## src/rtl/float_sub_seq_if.sv

```systemverilog
// Operand/result handshake bundle for the sequential binary16 subtractor.
// master drives operands and out_ready; slave is the subtractor.
interface float_sub_seq_if;
    logic        in_valid;
    logic        in_ready;
    logic [15:0] floatA;
    logic [15:0] floatB;
    logic        out_valid;
    logic        out_ready;
    logic [15:0] diff;

    modport master (
        output in_valid, floatA, floatB, out_ready,
        input  in_ready, out_valid, diff
    );

    modport slave (
        input  in_valid, floatA, floatB, out_ready,
        output in_ready, out_valid, diff
    );
endinterface

```

## src/rtl/float_sub_seq.sv

```systemverilog
// Multi-cycle binary16 subtractor, diff = floatA - floatB.
// One op in flight; alignment and normalization move one bit per cycle.
module float_sub_seq #(
    parameter int MAX_ALIGN = 13
) (
    input  logic           clk,
    input  logic           rst_n,
    float_sub_seq_if.slave io
);
    typedef enum logic [2:0] {
        IDLE, UNPACK, ALIGN, ADD, NORM, ROUND, DONE
    } state_t;

    localparam logic [4:0] MAX_A = 5'(MAX_ALIGN);

    state_t             state_q, state_d;
    logic [15:0]        a_q, a_d;
    logic [15:0]        b_q, b_d;
    logic               sign_q, sign_d;
    logic               sub_q, sub_d;
    logic               big_q, big_d;
    logic signed [6:0]  exp_q, exp_d;
    logic [14:0]        mx_q, mx_d;
    logic [14:0]        my_q, my_d;
    logic [4:0]         cnt_q, cnt_d;
    logic [15:0]        diff_q, diff_d;
    logic               in_ready_q, in_ready_d;
    logic               out_valid_q, out_valid_d;

    logic               a_nan, b_nan, a_inf, b_inf;
    logic               a_zero, b_zero, a_ge;
    logic               spec_w;
    logic [15:0]        spec_val_w;
    logic [14:0]        x_w, y_w;
    logic [4:0]         d_w;
    logic [14:0]        sum_w;
    logic               rnd_w;
    logic [11:0]        mant_w;
    logic signed [6:0]  rexp_w;

    assign a_nan  = (&a_q[14:10]) & (|a_q[9:0]);
    assign b_nan  = (&b_q[14:10]) & (|b_q[9:0]);
    assign a_inf  = (&a_q[14:10]) & ~(|a_q[9:0]);
    assign b_inf  = (&b_q[14:10]) & ~(|b_q[9:0]);
    assign a_zero = ~(|a_q[14:10]);
    assign b_zero = ~(|b_q[14:10]);
    assign a_ge   = a_q[14:0] >= b_q[14:0];
    assign x_w    = a_ge ? a_q[14:0] : b_q[14:0];
    assign y_w    = a_ge ? b_q[14:0] : a_q[14:0];
    assign d_w    = x_w[14:10] - y_w[14:10];

    // Working sig: [14] carry, [13:3] sig with hidden 1, [2:0] G/R/S.
    assign sum_w  = sub_q ? (mx_q - my_q) : (mx_q + my_q);
    assign rnd_w  = mx_q[2] & (mx_q[1] | mx_q[0] | mx_q[3]);
    assign mant_w = {1'b0, mx_q[13:3]} + {11'b0, rnd_w};
    assign rexp_w = mant_w[11] ? (exp_q + 7'sd1) : exp_q;

    // b_q already carries the inverted sign, so this is an effective add.
    always_comb begin
        spec_w     = 1'b1;
        spec_val_w = 16'h0000;
        if (a_nan || b_nan)
            spec_val_w = 16'h7E00;
        else if (a_inf && b_inf)
            spec_val_w = (a_q[15] != b_q[15]) ? 16'h7E00 : a_q;
        else if (a_inf)
            spec_val_w = a_q;
        else if (b_inf)
            spec_val_w = b_q;
        else if (b_zero)
            spec_val_w = a_zero ? {a_q[15], 15'h0000} : a_q;
        else if (a_zero)
            spec_val_w = b_q;
        else if (a_q[14:0] == b_q[14:0] && a_q[15] != b_q[15])
            spec_val_w = 16'h0000;
        else
            spec_w = 1'b0;
    end

    always_comb begin
        state_d     = state_q;
        a_d         = a_q;
        b_d         = b_q;
        sign_d      = sign_q;
        sub_d       = sub_q;
        big_d       = big_q;
        exp_d       = exp_q;
        mx_d        = mx_q;
        my_d        = my_q;
        cnt_d       = cnt_q;
        diff_d      = diff_q;
        in_ready_d  = in_ready_q;
        out_valid_d = out_valid_q;
        unique case (state_q)
            IDLE: begin
                if (io.in_valid && in_ready_q) begin
                    a_d        = io.floatA;
                    b_d        = {~io.floatB[15], io.floatB[14:0]};
                    in_ready_d = 1'b0;
                    state_d    = UNPACK;
                end
            end
            UNPACK: begin
                if (spec_w) begin
                    a_d     = spec_val_w;
                    state_d = DONE;
                end else begin
                    sign_d  = a_ge ? a_q[15] : b_q[15];
                    sub_d   = a_q[15] ^ b_q[15];
                    exp_d   = {2'b00, x_w[14:10]};
                    mx_d    = {2'b01, x_w[9:0], 3'b000};
                    my_d    = {2'b01, y_w[9:0], 3'b000};
                    big_d   = d_w > MAX_A;
                    cnt_d   = (d_w > MAX_A) ? MAX_A : d_w;
                    state_d = ALIGN;
                end
            end
            ALIGN: begin
                if (cnt_q != 5'd0) begin
                    my_d  = {1'b0, my_q[14:2], my_q[1] | my_q[0]};
                    cnt_d = cnt_q - 5'd1;
                end else begin
                    if (big_q)
                        my_d = {14'b0, |my_q};
                    state_d = ADD;
                end
            end
            ADD: begin
                if (sum_w[14]) begin
                    mx_d  = {1'b0, sum_w[14:2], sum_w[1] | sum_w[0]};
                    exp_d = exp_q + 7'sd1;
                end else begin
                    mx_d = sum_w;
                end
                state_d = NORM;
            end
            NORM: begin
                if (!mx_q[13] && mx_q != 15'd0) begin
                    mx_d  = {mx_q[13:0], 1'b0};
                    exp_d = exp_q - 7'sd1;
                end else begin
                    state_d = ROUND;
                end
            end
            ROUND: begin
                if (rexp_w >= 7'sd31)
                    diff_d = {sign_q, 5'h1F, 10'h000};
                else if (rexp_w < 7'sd1)
                    diff_d = {sign_q, 15'h0000};
                else
                    diff_d = {sign_q, rexp_w[4:0],
                              mant_w[11] ? mant_w[10:1] : mant_w[9:0]};
                out_valid_d = 1'b1;
                state_d     = DONE;
            end
            DONE: begin
                // Special results arrive here with out_valid still low.
                if (!out_valid_q) begin
                    diff_d      = a_q;
                    out_valid_d = 1'b1;
                end else if (io.out_ready) begin
                    out_valid_d = 1'b0;
                    in_ready_d  = 1'b1;
                    state_d     = IDLE;
                end
            end
            default: state_d = IDLE;
        endcase
    end

    always_ff @(posedge clk or negedge rst_n) begin
        if (!rst_n) begin
            state_q     <= IDLE;
            a_q         <= 16'h0000;
            b_q         <= 16'h0000;
            sign_q      <= 1'b0;
            sub_q       <= 1'b0;
            big_q       <= 1'b0;
            exp_q       <= 7'sd0;
            mx_q        <= 15'd0;
            my_q        <= 15'd0;
            cnt_q       <= 5'd0;
            diff_q      <= 16'h0000;
            in_ready_q  <= 1'b1;
            out_valid_q <= 1'b0;
        end else begin
            state_q     <= state_d;
            a_q         <= a_d;
            b_q         <= b_d;
            sign_q      <= sign_d;
            sub_q       <= sub_d;
            big_q       <= big_d;
            exp_q       <= exp_d;
            mx_q        <= mx_d;
            my_q        <= my_d;
            cnt_q       <= cnt_d;
            diff_q      <= diff_d;
            in_ready_q  <= in_ready_d;
            out_valid_q <= out_valid_d;
        end
    end

    assign io.in_ready  = in_ready_q;
    assign io.out_valid = out_valid_q;
    assign io.diff      = diff_q;
endmodule

```

## src/flat_wrapper.sv

```systemverilog
// flat-port wrapper written by rule: the top's interface ports become plain ports
module float_sub_seq_flat 
#(
    parameter int MAX_ALIGN = 13
)
  (clk, rst_n, io_in_valid, io_floatA, io_floatB, io_out_ready, io_in_ready, io_out_valid, io_diff);
  float_sub_seq_if io_i ();
  input  logic clk;
  input  logic rst_n;
  input wire logic [$bits(io_i.in_valid)-1:0] io_in_valid;
  input wire logic [$bits(io_i.floatA)-1:0] io_floatA;
  input wire logic [$bits(io_i.floatB)-1:0] io_floatB;
  input wire logic [$bits(io_i.out_ready)-1:0] io_out_ready;
  output wire logic [$bits(io_i.in_ready)-1:0] io_in_ready;
  output wire logic [$bits(io_i.out_valid)-1:0] io_out_valid;
  output wire logic [$bits(io_i.diff)-1:0] io_diff;
  assign io_i.in_valid = io_in_valid;
  assign io_i.floatA = io_floatA;
  assign io_i.floatB = io_floatB;
  assign io_i.out_ready = io_out_ready;
  assign io_in_ready = io_i.in_ready;
  assign io_out_valid = io_i.out_valid;
  assign io_diff = io_i.diff;
  float_sub_seq #(.MAX_ALIGN(MAX_ALIGN)) u_core (.clk(clk), .rst_n(rst_n), .io(io_i));
endmodule
```

## config.mk

```make
export PLATFORM = asap7
export DESIGN_NAME = float_sub_seq_flat
export DESIGN_NICKNAME = d
export VERILOG_FILES = /design/src/rtl/float_sub_seq_if.sv /design/src/rtl/float_sub_seq.sv /design/src/flat_wrapper.sv
export SDC_FILE = /design/constraint.sdc
export NUM_CORES = 1
export LEC_CHECK = 0
export BUFFER_PORTS_ARGS = -buffer_cell BUFx2_ASAP7_75t_R
export CAP_MARGIN = 0
export CORE_ASPECT_RATIO = 1.2
export CORE_MARGIN = 1.5
export CORE_UTILIZATION = 40
export CORNER = TC
export CTS_CLUSTER_SIZE = 16
export DETAILED_ROUTE_END_ITERATION = 7
export GPL_TIMING_DRIVEN = 0
export PLACE_DENSITY = 0.65
export SYNTH_ARGS = -nofsm -noshare
export SYNTH_HDL_FRONTEND = slang
export SYNTH_SLANG_ARGS = --single-unit
```

## constraint.sdc

```tcl
# times in ps, capacitances in fF
create_clock -name clk -period 1330 [get_ports clk]
set_clock_uncertainty 20 [all_clocks]
set_input_delay 133 -clock clk [delete_from_list [all_inputs] [get_ports clk]]
set_output_delay 133 -clock clk [all_outputs]
set_load 3 [all_outputs]
```

==> insert_results.sql, run 1 <==
INSERT INTO impl_metrics (metric_group, metric, value, unit) VALUES
('status', 'outcome', 'finished, final reports clean', ''),
('yosys', 'netlist-cell-type-count', '44', ''),
('timing', 'finalCritPeriodShare', '49.83', '%'),
('layout', 'layout_common_cells', '114 x BUFx2, 97 x INVx1, 97 x DFFASRHQNx1, 97 x TIEHIx1, 89 x AO21x1', ''),
('timing', 'final.setup.tns', '0', 'ps'),
('yosys', 'ys_seq_elements', '97', ''),
('floorplan', 'fp.dieH', '22.31', 'µm'),
('yosys', 'synth.area.top_cells', 'DFFASRHQNx1 30%, AO21x1 6.3%, XNOR2x2 5.5%, NAND2x1 4.0%, AND2x2 3.7%', ''),
('global_routing', 'grt_use_m3', '20.11', '%'),
('setup_path', 'critPathRequiredTime', '1362', 'ps'),
('route', 'drtAntennaViolNets', '0', ''),
('floorplan', 'rows', '71', ''),
('floorplan', 'die_area', '426.0', 'µm²'),
('yosys', 'ys_async_sr_fraction', '100.0', '%'),
('global_routing', 'grt_busiest_layer', 'M3', ''),
('route', 'via_per_inst', '7.700', ''),
('layout', 'fin_nets', '1159', ''),
('clock_tree', 'postCtsHoldBufs', '0', ''),
('floorplan', 'initial_cell_density_of_the_core', '40.44', '%'),
('global_routing', 'grtUsagem4', '1.148', '%'),
('global_routing', 'first_pass_grt_wire_length', '4.821', 'mm'),
('timing', 'hold_viol_final', '0', ''),
('route', 'wirelength_per_cell', '2.482', 'µm'),
('clock_tree', 'clk_path_buf_depth', '2', ''),
('floorplan', 'floorplan.core_area', '307.4', 'µm²'),
('layout', 'area_delta_synth_final', '12.19', '%'),
('route', 'drt_iter0_markers', '294', ''),
('clock_tree', 'cts.reportedPaths.clkPinSlew', '34', 'ps'),
('yosys', 'netlist_area', '124.3', 'µm²'),
('job', 'drv.max_cap_violation_count', '0', ''),
('setup_path', 'critical_path_endpoint_category', 'flop', ''),
('timing', 'finalCriticalPeriod', '662.7', 'ps'),
('global_routing', 'grt_use_total', '8.783', '%'),
('route', 'drcViolationCount', '0', ''),
('place', 'cell_area_after_placement', '137.4', 'µm²'),
('clock_tree', 'tritoncts', 'built', ''),
('global_routing', 'overflow', '0', ''),
('timing', 'setup_viol_count_final', '0', ''),
('global_routing', 'first_global_vias', '8769', ''),
('layout', 'drive_gt1_share', '34.99', '%'),
('layout', 'fin_util', '45.37', '%'),
('setup_path', 'worst-endpoint-arrival', '694', 'ps'),
('timing', 'timing.max_slew.rel_slack', '70.85', '%'),
('floorplan', 'floorplan.die.width', '19.09', 'µm'),
('clock_tree', 'clock_latency', '72', 'ps'),
('setup_path', 'critical_path.startpoint_type', 'flop', ''),
('clock_tree', 'post_cts.repair.setup_buffers', '0', ''),
('clock_tree', 'post_cts_resized', '0', ''),
('global_routing', 'grtUsagem2', '18.95', '%'),
('timing', 'slew_viol_final', '0', ''),
('layout', 'stdcell_area', '139.5', 'µm²'),
('global_routing', 'pin_count_of_the_biggest_net_entering_global_routing', '43', ''),
('place', 'globalplace.congestion', '0.5769', ''),
('yosys', 'post_synth.cell_area_avg', '0.1297', 'µm²'),
('yosys', 'synth_top_flop_cell', 'DFFASRHQNx1', ''),
('layout', 'antennaDiodeCount', '0', ''),
('yosys', 'synth.top_cell.area_share', '29.57', '%'),
('floorplan', 'boundaryPins', '54', ''),
('layout', 'commonest_non_fill_non_tap_cell_in_the_layout', 'BUFx2', ''),
('setup_path', 'timing.setup.critical_path_class', 'reg2reg', ''),
('place', 'post-dp-hpwl', '2.505', 'mm'),
('timing', 'rsz0062_at_grt', 'false', ''),
('timing', 'max_slew.worst_pin.slew', '93.29', 'ps'),
('yosys', 'post_synth_inst_count', '959', ''),
('place', 'portBuffers', '53', ''),
('clock_tree', 'num_cts_buffers', '9', ''),
('yosys', 'yosysWarningCount', '1', ''),
('route', 'num_vias', '9763', ''),
('setup_path', 'path_max_fanout', '10', ''),
('min_path', 'hold_class', 'reg2reg', ''),
('route', 'total_iterations_of_the_first_detailed_routing_run', '4', ''),
('clock_tree', 'cts_max_level', '3', ''),
('yosys', 'yosys.area.top_type', 'DFFASRHQNx1', ''),
('yosys', 'synth_seq_area_share', '29.57', '%'),
('clock_tree', 'clock-root-buffer', 'BUFx4', ''),
('clock_tree', 'cts.sinks', '97', ''),
('timing', 'clock.fmax', '1.509', 'GHz'),
('route', 'routed_wirelength', '3.147', 'mm');
metal layers:
metal	up-vias	wire, µm
M1	3644	-
M2	5590	1134
M3	496	1737
M4	33	230
M5	0	44
M6	0	0
M7	-	0
stage by stage:
stage / setup slack (ps) / hold slack (ps) / std cells
final: 667.3 / 34.83 / 1268
after floorplan: 720.8 / 33.25 / 1055
after CTS: 674.7 / 35.35 / 1268
after global placement: 680.9 / 36.60 / 1250
after global routing: 655.8 / 36.39 / 1268
after detailed placement: 675.3 / 35.99 / 1252
Yosys cell counts, drive strengths merged, types with 11 or more instances:
master	number
OR2	16
AND2	54
AND4	25
XNOR2	46
NOR2	37
AO21	89
OR4	12
INV	97
OR3	38
AND3	29
AO32	11
DFFASRHQN	97
BUF	73
AOI21	39
NAND2	57
AO221	25
AOI211	12
OA222	11
OA211	39
OA21	42
XOR2	15
OAI21	27
MAJ	11
sequential cells by signal, summed over array words and instances (netlist names), 3 cells and up:
name            cells
u_core.b_q         16
u_core.exp_q        7
u_core.my_q        14
u_core.mx_q        15
u_core.cnt_q        5
u_core.state_q      3
u_core.a_q         16
u_core.io.diff     16
cells by family after synthesis:
| group | share of synthesized area [%] |
|---|---|
| compound gates | 31.88 |
| xor+xnor | 7.903 |
| fa+ha+maj | 1.489 |
| buf+inv | 8.056 |
| flops | 29.57 |
| other cells | 0.03518 |
| simple gates | 21.06 |
critical path, stage by stage, from the launching register on:
cell and delay [ps]:
DFFASRHQNx1 94, INVx1 23, AND2x2 25, XNOR2x2 40
FAx1 37, INVx1 30, OR4x1 41, OA211x2 36
OA22x2 27, OA21x2 30, OA211x2 34, OA211x2 40
OA21x2 36, XNOR2x2 43, BUFx4f 33, OA211x2 35
OAI22x1 14
worst paths after layout:
check                                start                  to  slack (ps)  cells past startpoint
min in group asynchronous            rst_n      u_core.my_q[5]          40                      1
setup / recovery            u_core.my_q[0]     u_core.exp_q[4]         667                     16
hold reg to reg            u_core.cnt_q[4]     u_core.cnt_q[4]          35                      1
setup reg to reg            u_core.my_q[0]     u_core.exp_q[4]         667                     16
hold / removal             u_core.cnt_q[4]     u_core.cnt_q[4]          35                      1
max in group asynchronous            rst_n  u_core.io.in_ready        1142                      2
layout make-up:
class	instances	area (µm²)
Buffer	73	5.774
Clock buffer	9	0.9185
Clock inverter	7	1.152
Fill cell	1640	167.9
Inverter	97	4.243
Multi-Input combinational cell	691	77.51
Sequential cell	97	36.77
Tap cell	142	4.141
Tie cell	97	4.243
Timing Repair Buffer	55	4.753
Power of run 1 is not shown: default switching activity piles up to over one toggle a cycle in this logic, so the estimate is an artifact.
==> run 2: changes to the inputs <==
--- a/config.mk
+++ b/config.mk
@@ -5,6 +5,7 @@
 export SDC_FILE = /design/constraint.sdc
 export NUM_CORES = 1
 export LEC_CHECK = 0
+export ABC_AREA = 1
 export BUFFER_PORTS_ARGS = -buffer_cell BUFx2_ASAP7_75t_R
 export CAP_MARGIN = 0
 export CORE_ASPECT_RATIO = 1.2
==> constraint.sdc (replaced) <==
# times in ps, capacitances in fF
create_clock -name clk -period 670 [get_ports clk]
set_clock_uncertainty 20 [all_clocks]
set_input_delay 67 -clock clk [delete_from_list [all_inputs] [get_ports clk]]
set_output_delay 67 -clock clk [all_outputs]
set_load 3 [all_outputs]
==> run 2 against run 1 <==
  * Hold slack got worse by 27 ps
  * Clock-buffer cell count rose by 3
  * Cell area rose by 9.8%
  * Worst setup slack got worse by 550 ps
  * Flip-flop and latch count did not move
  * Global-route usage barely moved
  * Routed wire length rose by 3.6%
  * Via count rose by 4.4%
  * Cell count rose by 16%
  * Area after synthesis rose by 9.9%
  * Core utilization rose by 0.14 points
  * Sequential share of layout area fell by 2.4 points
  * Highest routed layer unchanged
==> insert_results.sql, run 2 <==
INSERT INTO impl_metrics (metric_group, metric, value, unit) VALUES
('status', 'outcome', 'finished, final reports clean', ''),
('yosys', 'post_synth_inst_count', '1141', ''),
('layout', 'layout_common_cells', '155 x INVx1, 135 x NOR2x1, 129 x NAND2x1', ''),
('yosys', 'synth.area.top_cells', 'DFFASRHQNx1 27%, NOR2x1 8.6%, NAND2x1 8.3%, AOI21x1 7.1%, OAI21x1 6.5%', ''),
('setup_path', 'reg2reg_setup_slack', '116', 'ps'),
('place', 'post-dp-hpwl', '2.737', 'mm'),
('route', 'drt_iter0_markers', '179', ''),
('layout', 'commonest_non_fill_non_tap_cell_in_the_layout', 'INVx1', ''),
('timing', 'clock.fmax', '1.806', 'GHz'),
('layout', 'stdcell_area', '153.2', 'µm²'),
('setup_path', 'worstReg2RegEnd', 'u_core.mx_q[4]', ''),
('clock_tree', 'clock_latency', '73', 'ps'),
('route', 'wirelength_per_cell', '2.211', 'µm'),
('layout', 'antennaDiodeCount', '0', ''),
('yosys', 'ys_seq_elements', '97', ''),
('floorplan', 'die_area', '462.1', 'µm²'),
('setup_path', 'critical_path.startpoint_type', 'flop', ''),
('global_routing', 'grt_use_total', '8.760', '%'),
('layout', 'multiInputGateArea', '88.57', 'µm²'),
('floorplan', 'boundaryPins', '54', ''),
('clock_tree', 'post_cts.repair.setup_buffers', '0', ''),
('yosys', 'ys_async_sr_fraction', '100.0', '%'),
('global_routing', 'pin_count_of_the_biggest_net_entering_global_routing', '43', ''),
('yosys', 'yosysWarningCount', '1', ''),
('global_routing', 'first_global_vias', '9378', ''),
('clock_tree', 'clock-root-buffer', 'BUFx4', ''),
('setup_path', 'register_to_register_path_depth', '18', ''),
('floorplan', 'fp.dieH', '23.25', 'µm'),
('setup_path', 'worst-endpoint-arrival', '587', 'ps'),
('yosys', 'netlist-cell-type-count', '42', ''),
('timing', 'hold_viol_final', '0', ''),
('clock_tree', 'postCtsHoldBufs', '19', ''),
('floorplan', 'rows', '74', ''),
('timing', 'setup_viol_count_final', '0', ''),
('yosys', 'synthMostInstantiatedCell', 'INVx1', ''),
('route', 'via_per_inst', '6.909', ''),
('timing', 'final.setup.tns', '0', 'ps'),
('timing', 'finalCriticalPeriod', '553.7', 'ps'),
('yosys', 'synth_top_flop_cell', 'DFFASRHQNx1', ''),
('min_path', 'hold_class', 'in2reg', ''),
('route', 'routed_wirelength', '3.261', 'mm'),
('yosys', 'post_synth.cell_area_avg', '0.1198', 'µm²'),
('route', 'num_vias', '10190', ''),
('yosys', 'synth_seq_area_share', '26.90', '%'),
('job', 'drv.max_cap_violation_count', '0', ''),
('floorplan', 'initial_cell_density_of_the_core', '40.61', '%'),
('clock_tree', 'cts_max_level', '3', ''),
('place', 'cell_area_after_placement', '149.9', 'µm²'),
('clock_tree', 'tritoncts', 'built', ''),
('route', 'drtAntennaViolNets', '0', ''),
('setup_path', 'critPathCapture', 'u_core.mx_q[4]', ''),
('yosys', 'synth.top_cell.area_share', '26.90', '%'),
('setup_path', 'critical_path_endpoint_category', 'flop', ''),
('setup_path', 'crit_top_cell', 'NAND2x1', ''),
('setup_path', 'timing.setup.critical_path_class', 'reg2reg', ''),
('yosys', 'yosys.area.top_type', 'DFFASRHQNx1', ''),
('global_routing', 'overflow', '0', ''),
('timing', 'rsz0062_at_grt', 'false', ''),
('setup_path', 'critical_path.slowest_cell', 'DFFASRHQNx1', ''),
('layout', 'fin_nets', '1360', ''),
('clock_tree', 'cts.reportedPaths.clkPinSlew', '36', 'ps'),
('layout', 'seq_area', '36.77', 'µm²'),
('setup_path', 'critPathRequiredTime', '703', 'ps'),
('setup_path', 'path_max_fanout', '10', ''),
('place', 'portBuffers', '53', ''),
('floorplan', 'floorplan.die.width', '19.88', 'µm'),
('route', 'drcViolationCount', '0', ''),
('clock_tree', 'post_cts_resized', '0', ''),
('place', 'globalplace.congestion', '0.5991', ''),
('timing', 'max_slew.worst_pin.slew', '113.9', 'ps'),
('setup_path', 'path_cells', 'NAND2x2 > NAND2x1 > OAI22x1 > FAx1 > NAND2x1 > AOI21x1 > AOI21x1 > NOR2x1 > OAI21x1 > NOR2x1 > OAI21x1 > OAI21x1 > NOR2x2 > NOR2x2 > BUFx6f > NAND2x1 > NAND2x1 > AOI21x1', ''),
('route', 'total_iterations_of_the_first_detailed_routing_run', '5', ''),
('yosys', 'top_post_synthesis_cells_by_count', '155 x INVx1, 135 x NOR2x1, 129 x NAND2x1', ''),
('layout', 'drive_gt1_share', '24.64', '%'),
('floorplan', 'floorplan.core_area', '336.6', 'µm²'),
('yosys', 'netlist_area', '136.7', 'µm²'),
('layout', 'final.fill_count', '1765', ''),
('clock_tree', 'clk_path_buf_depth', '2', ''),
('setup_path', 'launch_instance_of_the_worst_register_to_register_path', 'u_core.my_q[1]', ''),
('clock_tree', 'cts.sinks', '97', ''),
('timing', 'finalCritPeriodShare', '82.64', '%'),
('layout', 'area_delta_synth_final', '12.08', '%'),
('timing', 'slew_viol_final', '0', ''),
('setup_path', 'cpPeakStageDelay', '89', 'ps'),
('global_routing', 'first_pass_grt_wire_length', '5.038', 'mm'),
('setup_path', 'crit_start', 'u_core.my_q[1]', ''),
('timing', 'timing.max_slew.rel_slack', '64.40', '%'),
('clock_tree', 'num_cts_buffers', '9', '');
==> run 2: cell types whose count changed after synthesis, moves of 28 or more <==
cell     change
AOI21x1     +44
INVx1       +58
XNOR2x2     -37
OA211x2     -35
NOR2x1     +100
NAND3x1     +28
OAI21x1     +49
NAND2x1     +72
XOR2x2      +30
==> run 2: layout make-up <==
cell class,instances,area share [%]
Buffer,54,2.845
Clock buffer,12,0.8945
Clock inverter,4,0.3997
Inverter,158,4.539
Multi-Input combinational cell,831,57.81
Sequential cell,97,24.00
Tap cell,148,2.817
Tie cell,97,2.769
Timing Repair Buffer,74,3.930
==> run 2: cells by family after synthesis <==
kind of cell | after synthesis | synth area share, %
buffers and inverters | 212 | 8.276
adder cells (fa/ha/maj) | 5 | 0.5866
XOR/XNOR | 51 | 5.983
other | 1 | 0.03200
flip-flops | 97 | 26.90
AO/OA/AOI/OAI | 347 | 27.78
AND/OR/NAND/NOR | 428 | 30.44
==> run 2: worst min-delay path by stage <==
stage / start / end / cells after the start
2_1_floorplan: rst_n / u_core.io.in_ready / 0
5_1_grt: io_floatB[13] / u_core.b_q[13] / 3
4_1_cts: io_floatB[11] / u_core.b_q[11] / 3
6_report: io_floatB[6] / u_core.b_q[6] / 3
3_3_place_gp: u_core.cnt_q[4] / u_core.cnt_q[4] / 1
3_5_place_dp: u_core.cnt_q[4] / u_core.cnt_q[4] / 1
==> run 2: critical path, delay by kind of cell (launching register included) <==
kind | cells | cell delay [ps]
adders and majority gates | 1 | 42
and+or+nand+nor | 9 | 207
AOI/OAI and AO/OA | 7 | 139
buffers and inverters | 1 | 28
DFF | 1 | 89
==> run 2: routing by layer <==
| layer | vias up | track usage (%) | routed length, µm |
|---|---|---|---|
| M1 | 4008 | - | - |
| M2 | 5652 | 18.10 | 1142 |
| M3 | 468 | 20.28 | 1816 |
| M4 | 63 | 1.585 | 227 |
| M5 | 0 | 2.086 | 74 |
| M6 | 0 | 0 | 0 |
| M7 | - | 0 | 0 |
==> run 2: through the flow <==
stage | cells | setup slack [ps] | util, % | hold WS (ps)
floorplan | 1237 | 163.1 | - | 20.33
global placement | 1438 | 122.5 | 44.29 | 35.41
detailed placement | 1440 | 121.7 | 44.52 | 35.79
CTS | 1475 | 119.1 | 45.52 | 3.030
global route | 1475 | 94.60 | 45.52 | 1.366
finish | 1475 | 116.3 | 45.52 | 7.505
Power of run 2 is left out for the same reason.
==> run 3: changes to the inputs <==
--- a/config.mk
+++ b/config.mk
@@ -5,7 +5,7 @@
 export SDC_FILE = /design/constraint.sdc
 export NUM_CORES = 1
 export LEC_CHECK = 0
-export ABC_AREA = 1
+export ABC_AREA = 0
 export BUFFER_PORTS_ARGS = -buffer_cell BUFx2_ASAP7_75t_R
 export CAP_MARGIN = 0
 export CORE_ASPECT_RATIO = 1.2
@@ -15,7 +15,7 @@
 export CTS_CLUSTER_SIZE = 16
 export DETAILED_ROUTE_END_ITERATION = 7
 export GPL_TIMING_DRIVEN = 0
-export PLACE_DENSITY = 0.65
+export PLACE_DENSITY = 0.67
 export SYNTH_ARGS = -nofsm -noshare
 export SYNTH_HDL_FRONTEND = slang
 export SYNTH_SLANG_ARGS = --single-unit
==> constraint.sdc (replaced) <==
# times in ps, capacitances in fF
create_clock -name clk -period 450 [get_ports clk]
set_clock_uncertainty 20 [all_clocks]
set_input_delay 45 -clock clk [delete_from_list [all_inputs] [get_ports clk]]
set_output_delay 45 -clock clk [all_outputs]
set_load 3 [all_outputs]
==> run 3 against run 2 <==
  * The flow now finishes with violations (negative setup slack)
  * Routed wire length is 1.6% higher
  * Via count grew 3.8%
  * Clock-buffer cell count is 1 lower
  * Flip-flop and latch count did not move
  * Cell count fell by 3.9%
  * Die area down 7.8%
  * Register-to-register slack lost 240 ps
  * Cell area down 0.36%
  * Non-clock buffer count rose by 148
  * Global-route usage rose by 0.40 points
  * Worst setup slack got worse by 240 ps
  * Hold slack got worse by 0.82 ps
==> insert_results.sql, run 3 (synthesized netlist as in run 1, its figures left out) <==
INSERT INTO impl_metrics (metric_group, metric, value, unit) VALUES
('route', 'drtAntennaViolNets', '0', ''),
('place', 'globalplace.congestion', '0.5814', ''),
('global_routing', 'overflow', '0', ''),
('route', 'total_iterations_of_the_first_detailed_routing_run', '4', ''),
('setup_path', 'crit_top_cell', 'OA211x2', ''),
('timing', 'max_slew.worst_pin.slew', '100.6', 'ps'),
('global_routing', 'pin_count_of_the_biggest_net_entering_global_routing', '39', ''),
('job', 'drv.max_cap_violation_count', '0', ''),
('setup_path', 'timing.setup.critical_path_class', 'reg2reg', ''),
('clock_tree', 'cts.reportedPaths.clkPinSlew', '32', 'ps'),
('setup_path', 'crit_start', 'u_core.my_q[0]', ''),
('clock_tree', 'clock-root-buffer', 'BUFx4', ''),
('place', 'portBuffers', '53', ''),
('place', 'place_ws', '-192.6', 'ps'),
('floorplan', 'initial_cell_density_of_the_core', '40.44', '%'),
('layout', 'antennaDiodeCount', '0', ''),
('setup_path', 'critPathRequiredTime', '480', 'ps'),
('route', 'routed_wirelength', '3.314', 'mm'),
('route', 'm3WireLength', '1.874', 'mm'),
('layout', 'drive_gt1_share', '43.14', '%'),
('route', 'num_vias', '10580', ''),
('route', 'detail_route.wirelength.m2', '1.102', 'mm'),
('setup_path', 'path_max_fanout', '5', ''),
('timing', 'slew_viol_final', '0', ''),
('timing', 'finalCriticalPeriod', '573.5', 'ps'),
('route', 'detailroute.wirelength.m4', '283', 'µm'),
('timing', 'hold_viol_final', '0', ''),
('floorplan', 'floorplan.die.width', '19.09', 'µm'),
('setup_path', 'worst-endpoint-arrival', '604', 'ps'),
('setup_path', 'critical_path_endpoint_category', 'flop', ''),
('setup_path', 'launch_instance_of_the_worst_register_to_register_path', 'u_core.my_q[0]', ''),
('global_routing', 'grt_use_total', '9.162', '%'),
('layout', 'area_delta_synth_final', '22.78', '%'),
('global_routing', 'first_global_vias', '9388', ''),
('timing', 'smallest_setup_slack_after_layout', '-123.5', 'ps'),
('clock_tree', 'clock_latency', '71', 'ps'),
('route', 'drcViolationCount', '0', ''),
('timing', 'rsz0062_at_grt', 'true', ''),
('place', 'post-dp-hpwl', '2.475', 'mm'),
('layout', 'layout_common_cells', '171 x BUFx2, 97 x DFFASRHQNx1, 97 x TIEHIx1', ''),
('clock_tree', 'clk_path_buf_depth', '2', ''),
('setup_path', 'path_cells', 'INVx1 > AND2x2 > XNOR2x2 > FAx1 > INVx1 > OR4x1 > OA211x2 > OA22x2 > OA21x2 > OA211x2 > OA211x2 > OA21x2 > XNOR2x2 > BUFx6f > OA211x2 > OAI21x1', ''),
('clock_tree', 'cts.sinks', '97', ''),
('timing', 'timing.max_slew.rel_slack', '68.56', '%'),
('min_path', 'hold_class', 'in2reg', ''),
('status', 'outcome', 'complete, but fails checks', ''),
('floorplan', 'rows', '71', ''),
('timing', 'final.setup.tns', '-3287', 'ps'),
('layout', 'fin_nets', '1308', ''),
('timing', 'finalCritPeriodShare', '127.4', '%'),
('clock_tree', 'cts_max_level', '3', ''),
('clock_tree', 'num_cts_buffers', '9', ''),
('clock_tree', 'tritoncts', 'built', ''),
('route', 'drt_iter0_markers', '235', ''),
('setup_path', 'critical_path.slowest_cell', 'DFFASRHQNx1', ''),
('timing', 'clock.fmax', '1.744', 'GHz'),
('route', 'wirelength_per_cell', '2.339', 'µm'),
('floorplan', 'boundaryPins', '54', ''),
('floorplan', 'floorplan.core_area', '307.4', 'µm²'),
('layout', 'commonest_non_fill_non_tap_cell_in_the_layout', 'BUFx2', ''),
('timing', 'setup_viol_count_final', '37', ''),
('route', 'via_per_inst', '7.463', ''),
('floorplan', 'die_area', '426.0', 'µm²'),
('status', 'failed_checks', 'negative setup slack', ''),
('setup_path', 'critical_path.startpoint_type', 'flop', ''),
('min_path', 'holdCritStartpoint', 'io_floatA[15]', ''),
('global_routing', 'first_pass_grt_wire_length', '5.007', 'mm'),
('setup_path', 'cpPeakStageDelay', '68', 'ps'),
('floorplan', 'fp.dieH', '22.31', 'µm');
## run 3: repair_timing
action	CTS	global route
cloned	3	0
resized for setup	15	11
hold buffers	69	1
pin swaps	34	36
setup endpoints to repair	61	53
hold endpoints to repair	54	1
setup buffers	48	33
## run 3: area by class of cell
type | count | area, µm²
Fill cell | 1575 | 154.8
Multi-Input combinational cell | 692 | 77.73
Sequential cell | 97 | 36.77
Timing Repair Buffer | 207 | 17.32
Buffer | 69 | 5.905
Inverter | 97 | 4.301
Tie cell | 97 | 4.243
Tap cell | 142 | 4.141
Clock buffer | 11 | 1.298
Clock inverter | 5 | 0.9623
## run 3: through the flow
stage	utilization [%]	instance area, µm²	instances	hold slack, ps
4_1_cts	48.74	149.9	1387	0.4627
2_1_floorplan	-	128.8	1055	-1.668
5_1_grt	49.66	152.7	1417	2.139
6_report	49.66	152.7	1417	6.682
3_3_place_gp	44.50	136.8	1250	36.19
3_5_place_dp	44.79	137.7	1252	36.34
## run 3: worst max-delay path: cells and delay by family (launching register included)
family | cells | cell delay (ps)
AO/OA/AOI/OAI | 8 | 240
adder cells (fa/ha/maj) | 1 | 29
buffers and inverters | 3 | 59
AND/OR/NAND/NOR | 2 | 60
XOR/XNOR | 2 | 74
flip-flops | 1 | 68
## run 3: layer usage
layer,GRT usage [%],share of wire (%),vias to the layer above
M2,18.87,33,5982
M4,1.385,8.5,49
M7,0.05237,0,-
M6,0,0,0
M3,21.44,57,598
M5,2.048,1.6,0
M1,-,-,3946
## run 3: final timing paths
kind	to	slack [ps]	cells after the start
worst max-delay path	u_core.mx_q[3]	-124	16
worst min-delay path	u_core.a_q[15]	7	5
worst max register to register	u_core.mx_q[3]	-124	16
worst min register to register	u_core.io.diff[13]	36	1
max in group asynchronous	u_core.io.in_ready	335	5
min in group asynchronous	u_core.io.diff[4]	17	5
Power of run 3 is left out for the same reason.
